$ cat src/rtl/gcd_pkg.sv
// Shared types for the GCD engine slice.
// State encoding and algorithm-select constants.
package gcd_pkg;

   typedef enum logic [1:0] {
      IDLE,
      CALC,
      DONE
   } state_t;

   localparam logic MODE_SUB = 1'b0;
   localparam logic MODE_BIN = 1'b1;

endpackage

$ cat src/rtl/gcd_step.sv
// One GCD iteration: termination test or a single reduction.
// Pure combinational; the engine owns every register.
module gcd_step
   import gcd_pkg::*;
#(
   parameter int WIDTH = 8,
   parameter int K_W   = 4
) (
   input  logic [WIDTH-1:0] a,
   input  logic [WIDTH-1:0] b,
   input  logic [K_W-1:0]   k,
   input  logic             mode,
   output logic [WIDTH-1:0] a_nxt,
   output logic [WIDTH-1:0] b_nxt,
   output logic [K_W-1:0]   k_nxt,
   output logic             term,
   output logic [WIDTH-1:0] res
);

   always_comb begin
      a_nxt = a;
      b_nxt = b;
      k_nxt = k;
      term  = (a == '0) || (b == '0) || (a == b);
      // k only counts common factors of two, so the shift stays in range
      res   = (a == '0) ? (b << k) : (a << k);
      if (!term) begin
         if (mode == MODE_SUB) begin
            if (a > b) a_nxt = a - b;
            else       b_nxt = b - a;
         end else begin
            unique case ({a[0], b[0]})
               2'b00: begin
                  a_nxt = a >> 1;
                  b_nxt = b >> 1;
                  k_nxt = k + K_W'(1);
               end
               2'b01: a_nxt = a >> 1;
               2'b10: b_nxt = b >> 1;
               default: begin
                  if (a > b) a_nxt = a - b;
                  else       b_nxt = b - a;
               end
            endcase
         end
      end
   end

endmodule

$ cat src/rtl/gcd_param_engine.sv
// Iterative GCD engine, subtractive or binary (Stein) per operation.
// valid/ready on both sides; one step per clock in CALC.
module gcd_param_engine
   import gcd_pkg::*;
#(
   parameter int WIDTH = 8,
   parameter int CNT_W = WIDTH + 1
) (
   input  logic             clk,
   input  logic             rst_n,
   input  logic             in_valid,
   output logic             in_ready,
   input  logic             mode,
   input  logic [WIDTH-1:0] a_in,
   input  logic [WIDTH-1:0] b_in,
   output logic             out_valid,
   input  logic             out_ready,
   output logic [WIDTH-1:0] result,
   output logic [CNT_W-1:0] iter,
   output logic             zero_in
);

   localparam int K_W = $clog2(WIDTH + 1);

   state_t           state;
   logic [WIDTH-1:0] a_q, b_q;
   logic [K_W-1:0]   k_q;
   logic             mode_q;

   logic [WIDTH-1:0] a_nxt, b_nxt, res;
   logic [K_W-1:0]   k_nxt;
   logic             term;

   gcd_step #(
      .WIDTH (WIDTH),
      .K_W   (K_W)
   ) u_step (
      .a     (a_q),
      .b     (b_q),
      .k     (k_q),
      .mode  (mode_q),
      .a_nxt (a_nxt),
      .b_nxt (b_nxt),
      .k_nxt (k_nxt),
      .term  (term),
      .res   (res)
   );

   assign in_ready  = (state == IDLE);
   assign out_valid = (state == DONE);

   always_ff @(posedge clk or negedge rst_n) begin
      if (!rst_n) begin
         state   <= IDLE;
         a_q     <= '0;
         b_q     <= '0;
         k_q     <= '0;
         mode_q  <= MODE_SUB;
         result  <= '0;
         iter    <= '0;
         zero_in <= 1'b0;
      end else begin
         unique case (state)
            IDLE: begin
               if (in_valid) begin
                  a_q     <= a_in;
                  b_q     <= b_in;
                  mode_q  <= mode;
                  k_q     <= '0;
                  iter    <= '0;
                  zero_in <= (a_in == '0) && (b_in == '0);
                  state   <= CALC;
               end
            end
            CALC: begin
               if (term) begin
                  result <= res;
                  state  <= DONE;
               end else begin
                  a_q <= a_nxt;
                  b_q <= b_nxt;
                  k_q <= k_nxt;
                  if (iter != '1) iter <= iter + CNT_W'(1);
               end
            end
            DONE: begin
               if (out_ready) state <= IDLE;
            end
            default: state <= IDLE;
         endcase
      end
   end

endmodule

$ cat config.mk
export PLATFORM = ihp-sg13g2
export DESIGN_NAME = gcd_param_engine
export DESIGN_NICKNAME = d
export VERILOG_FILES = /design/src/rtl/gcd_pkg.sv /design/src/rtl/gcd_step.sv /design/src/rtl/gcd_param_engine.sv
export SDC_FILE = /design/constraint.sdc
export NUM_CORES = 1
export LEC_CHECK = 0
export BUFFER_PORTS_ARGS = -buffer_cell sg13g2_buf_2
export CAP_MARGIN = 20
export CORE_AREA = 18 18 125 128
export CTS_BUF_LIST = sg13g2_buf_8
export DETAILED_ROUTE_END_ITERATION = 7
export DIE_AREA = 0 0 143 146
export GPL_ROUTABILITY_DRIVEN = 1
export PLACE_DENSITY = 0.89
export SKIP_LAST_GASP = 1
export SYNTH_ARGS = -nofsm -noshare
export SYNTH_HDL_FRONTEND = slang
export SYNTH_SLANG_ARGS = --single-unit
export TNS_END_PERCENT = 100
$ cat constraint.sdc
create_clock -name clk -period 1.5 [get_ports clk]
set_input_delay 0.375 -clock clk [delete_from_list [all_inputs] [get_ports clk]]
set_output_delay 0.375 -clock clk [all_outputs]
set_load 0.02 [all_outputs]
---- Word-level counts from Yosys, hierarchy flattened ----
Index checks and enable logic that the tools add are counted.
operators by class
  add/subtract/negate cells ............... 4
  reductions and logical operators ........ 19
  order comparisons ....................... 1
  shift operators ......................... 2
  mux-type cells .......................... 26
  equal/unequal tests ..................... 15
operators with widths
  cell                   count
  $mux W8                9
  $pmux W8 S2            4
  $logic_not A8 Y1       4
  $mux W9                3
  $pmux W9 S2            1
  $mux W4                4
  $shl A8 B4 Y8          2
  $sub A8 B8 Y8          2
  $reduce_and A4 Y1      3
  $ne A2 B2 Y1 const B   5
  $add A9 B1 Y9 const B  1
  $ne A9 B9 Y1 const B   1
  $eq A8 B8 Y1           1
  $gt A8 B8 Y1           1
  $pmux W4 S2            1
  $mux W2                3
  $ne A3 B3 Y1 const B   2
  $pmux W2 S3            1
  $reduce_and A5 Y1      1
  $add A4 B1 Y4 const B  1
  $eq A2 B1 Y1 const B   2
  $eq A2 B2 Y1 const B   2
  $logic_not A2 Y1       2
  $ne A2 B1 Y1 const B   2
  other kinds (6)        9
word-level totals
  input port bits ......................... 21
  word-level logic and storage cells ...... 75
  output and inout bits ................... 20
  flip-flop bits (word level) ............. 41

---- Longest topological paths before layout ----
  word-level depth ........................ 6
  depth in mapped cells ................... 11
  mapped depth without buffers ............ 8

---- Cells and area by module ----
From an unflattened synthesis, not the netlist that was laid out.
unflattened totals
  cell total of the unflattened synthesis .. 437
  area, all modules ....................... 6373.4 sq um
modules (own cells, without submodules)
  module            cells each  area an instance (sq um)  seq. area each (sq um)  times used
  gcd_param_engine  162         3527.1                    2008.5                  1
  gcd_step          275         2846.3                    0.0                     1

---- Worst setup path after synthesis ----
OpenSTA, ideal clock, no wires.
  path kind ............................... register to register
  start point ............................. reg a_q[1]
  end point ............................... reg iter[5]
  slack ................................... 0.100 ns
  library setup time ...................... 0.122 ns
  buffers on the path ..................... 3
  cell stages (with the launch flop) ...... 12
  arrival ................................. 1.277 ns
  data required time ...................... 1.378 ns
  period minus slack after synthesis ...... 1.400 ns
  path through ............................ dfrbpq_1 buf_8 xnor2_1 nand4_1 o21ai_1 o21ai_1 buf_4 o21ai_1 buf_8 nor3_1 xnor2_1 nor2_1
on the way
  cells in the longest elaborated chain, start to end .. 5
  elaborated cells between the ends (all ways) .. 6
  classes of those cells .................. eq/ne (2); reduce/logical (4)
ends and longest elaborated chain
  item                                    RTL line                text
  start: declaration                      gcd_param_engine.sv:26  logic [WIDTH-1:0] a_q, b_q;
  start signal: assignment                gcd_param_engine.sv:66  a_q <= a_in;
  start signal: assignment                gcd_param_engine.sv:80  a_q <= a_nxt;
  $logic_not A8 Y1                        gcd_step.sv:24          term = (a == '0) || (b == '0) || (a == b);
  $logic_or A1 B1 Y1                      gcd_step.sv:24
  $logic_or A1 B1 Y1 (*)                  gcd_step.sv:24
  $ne A2 B2 Y1 (no source line) (*)       n/a
  $reduce_and A4 Y1 (no source line) (*)  n/a
  end signal: assignment                  gcd_param_engine.sv:83  if (iter != '1) iter <= iter + CNT_W'(1);
  end: declaration                        gcd_param_engine.sv:19  output logic [CNT_W-1:0] iter,
Mark *: on every way between the ends. The rest lies on a longest branch, timed or not.
A chain may end at the register's enable or synchronous reset.

---- Final worst setup path ----
  start point ............................. reg b_q[2]
  end point ............................... reg a_q[6]
on the way
  cells in the longest elaborated chain, start to end .. 6
  elaborated cells between the ends (all ways) .. 13
  classes of those cells .................. add/sub (1); order compare (1); eq/ne (2); mux (5); reduce/logical (4)
ends and longest elaborated chain
  item                                           RTL line                        text
  start: declaration                             gcd_param_engine.sv:26
  start signal: assignment                       gcd_param_engine.sv:67          b_q <= b_in;
  start signal: assignment                       gcd_param_engine.sv:81          b_q <= b_nxt;
  $sub A8 B8 Y8 or $gt A8 B8 Y1 (tied branches)  gcd_step.sv:29, gcd_step.sv:41
  $mux W8                                        gcd_step.sv:29, gcd_step.sv:41
  $pmux W8 S2                                    gcd_step.sv:32                  unique case ({a[0], b[0]})
  $mux W8                                        gcd_step.sv:28                  if (mode == MODE_SUB) begin
  $mux W8                                        gcd_param_engine.sv:76          if (term) begin
  $pmux W8 S2                                    gcd_param_engine.sv:63          unique case (state)
Several ways; a longest one is shown, not always the timed one. The select of a mux whose other input is x is not followed.

==> summary.md <==
| Metric | Value |
|---|---|
| Status | finished, violations left |
| Failing checks | setup timing |
| First-pass GRT wire length | 23700 um |
| Post-CTS Hold Fix Bufs | 0 |
| GR Overflow Total | 0 |
| Final Hold Fails | 0 |
| I/O Buffers | 40 |
| Layout area overhead | 23.6% |
| Via count | 4088 |
| Final Non-Filler Cells | 584 |
| Number of max-cap violations | 0 |
| CP startpoint kind | flip-flop |
| N_taps | 0 |
| Final min period | 1.72 ns |
| IO Pins | 41 |
| Synth Cell Area | 6070 um2 |
| Final ANT Viol Nets | 0 |
| Row count | 28 |
| Vias in the first global route | 3621 |
| Peak Freq | 583 MHz |
| Syn Inst Count | 442 |
| DIE WIDTH | 143 um |
| Root buf cell | buf_8 |
| GRT Total Usage | 0.100 |
| Area share of the largest cell type after synthesis | 0.331 |
| Reg2reg end | a_q[6] |
| Clock slew at reported path FFs | 0.03 ns |
| Required @ worst endpoint | 1.53 ns |
| CP startpoint | b_q[2] |
| Dpl hpwl | 11600 um |
| Worst EP arrival | 1.75 ns |
| Slew @ Worst Pin | 0.360 ns |
| Via density | 7.00 |
| Synth unique cells | 34 |
| Reg-to-reg startpoint | b_q[2] |
| Largest net degree at the start of global routing | 9 |
| Dpl cells | 537 |
| Total Wirelength | 17000 um |
| CTS tree | built |
| DRC | 0 |
| ANT cells | 0 |
| CTS sink cnt | 41 |
| Largest area contributor in the netlist | dfrbpq_1 |
| Critical path type | reg2reg |
| Wire per inst | 29.0 um |
| Bufs on Longest Clock Path | 2 |
| Die H | 146 um |
| Syn Area/Cell | 13.7 um2 |
| Final nets | 600 |
| Setup WS post-layout | -0.216 ns |
| Global placer's final weighted congestion | 0.603 |
| Pins over their fanout limit | 0 |
| Starting Density | 0.538 |
| Final setup fails | 37 |
| Post-synthesis sequential area ratio | 0.331 |
| Yosys reg bits | 41 |
| Cells on worst reg2reg path | 11 |
| Fin. max-slew vios | 0 |
| Worst setup EP type | flip-flop |
| HP Class | reg2reg |
| Pre-antenna DRT Iters | 5 |
| Slew headroom | 0.856 |
| Worst skew pair latency | 0.18 ns |
| Layout cell share with drive strength beyond 1 | 0.219 |
| Final Cycle Share | 1.14 |
| Core area | 11300 um2 |
| Post-Syn Nets | 463 |
| H-tree levels | 3 |
| First-iteration detailed-routing DRC count | 546 |
| Syn. warnings | 1 |
| R2R setup slack | -0.22 ns |
| Num CTS Buffers | 9 |
| Crit path max fanout | 8 |
| Final Util | 0.665 |
| Placed cell area | 6740 um2 |
| Die area | 20900 um2 |
| Worst Min Path Start | result[4] |
| Setup slack at placement | -0.0972 ns |
| Top cells by area, synth | dfrbpq_1, o21ai_1, xnor2_1 |
| Fin Clk Skew | 0.00620 ns |
| Critical Path Sink | a_q[6] |
| RSZ-0062 raised after global routing | yes |
| Antenna violations before repair | 0 |
| Cell area after layout | 7500 um2 |
## state kept, by name, indices dropped and copies added (netlist names)
register  cells
iter          9
a_q           8
b_q           8
result        8
k_q           4
state         2
mode_q        1
zero_in       1
## synth_stat cells (all sizes together)
cell     n
o21ai   52
nor2    44
buf     42
dfrbpq  41
nand2   33
a21oi   32
inv     29
xnor2   21
a22oi   17
nand2b  16
nor2b   15
a221oi  13
nand3   13
nor4    12
mux2    11
nor3    11
nand4    8
a21o     7
and2     6
and3     5
xor2     4
mux4     3
or3      3
and4     2
nand3b   1
or2      1
## what timing repair did
action                                  CTS  global route
endpoints found under the setup margin   21            34
cloned                                    0             0
gates resized for setup                   8            54
pin swaps                                 4            33
setup buffers                             9            22
## logic make-up after synthesis
logic type	Yosys count	share of synthesized area
buf+inv	71	0.104
xor+xnor	25	0.0598
compound gates	121	0.203
mux	14	0.0517
simple gates	170	0.251
flops	41	0.331
## area by class of cell
class                           count  area, um2
Sequential cell                    41       2030
Inverter                           29        165
Clock buffer                        9        212
Timing Repair Buffer              168       1510
Multi-Input combinational cell    330       3550
Fill cell                         522       3770
Clock inverter                      7       38.1
## routing by layer
metal / part of all wire / up-vias / track usage / wire length (um)
Metal5: 0.0075 / - / 0 / 128
Metal4: 0.16 / 24 / 0.00650 / 2800
Metal3: 0.38 / 398 / 0.147 / 6360
Metal2: 0.45 / 1802 / 0.259 / 7680
Metal1: - / 1864 / - / -
## worst max-delay path, cell delays in order (launching register included)
cell and delay (ns):
dfrbpq_2 0.21, buf_1 0.09, nor4_1 0.29, a22oi_1 0.19
o21ai_1 0.11, buf_2 0.14, nor2_2 0.06, a21oi_2 0.12
buf_8 0.11, buf_2 0.08, a21oi_1 0.04, o21ai_1 0.14
## metrics by stage
| step | setup TNS, ns | hold WS (ns) |
|---|---|---|
| 4_1_cts | -0.00635 | 0.285 |
| 3_3_place_gp | -0.0421 | 0.273 |
| 6_report | -4.00 | 0.280 |
| 5_1_grt | -5.95 | 0.300 |
| 3_5_place_dp | -0.636 | 0.276 |
| 2_1_floorplan | 0 | 0.306 |
## layout by cell type, fill, tap and decap left out, drive strengths merged, types with 2 or more instances in the layout
cell type | netlist | layout
buf | 42 | 177
o21ai | 52 | 52
nor2 | 44 | 44
dfrbpq | 41 | 41
inv | 29 | 36
nand2 | 33 | 33
a21oi | 32 | 32
xnor2 | 21 | 21
a22oi | 17 | 17
nand2b | 16 | 16
nor2b | 15 | 15
nand3 | 13 | 13
a221oi | 13 | 13
nor4 | 12 | 12
nor3 | 11 | 11
mux2 | 11 | 11
nand4 | 8 | 8
a21o | 7 | 7
and2 | 6 | 6
and3 | 5 | 5
xor2 | 4 | 4
or3 | 3 | 3
mux4 | 3 | 3
and4 | 2 | 2
## how the worst min path moves through the flow
stage	to	slack, ns	depth (start not counted)
6_report	result[4]	0.28	2
5_1_grt	result[3]	0.30	2
4_1_cts	result[3]	0.28	2
3_5_place_dp	result[3]	0.28	2
3_3_place_gp	result[2]	0.27	2
2_1_floorplan	a_q[5]	0.31	2
Power is not shown: default switching activity piles up to over one toggle a cycle in this logic, so the estimate is an artifact.
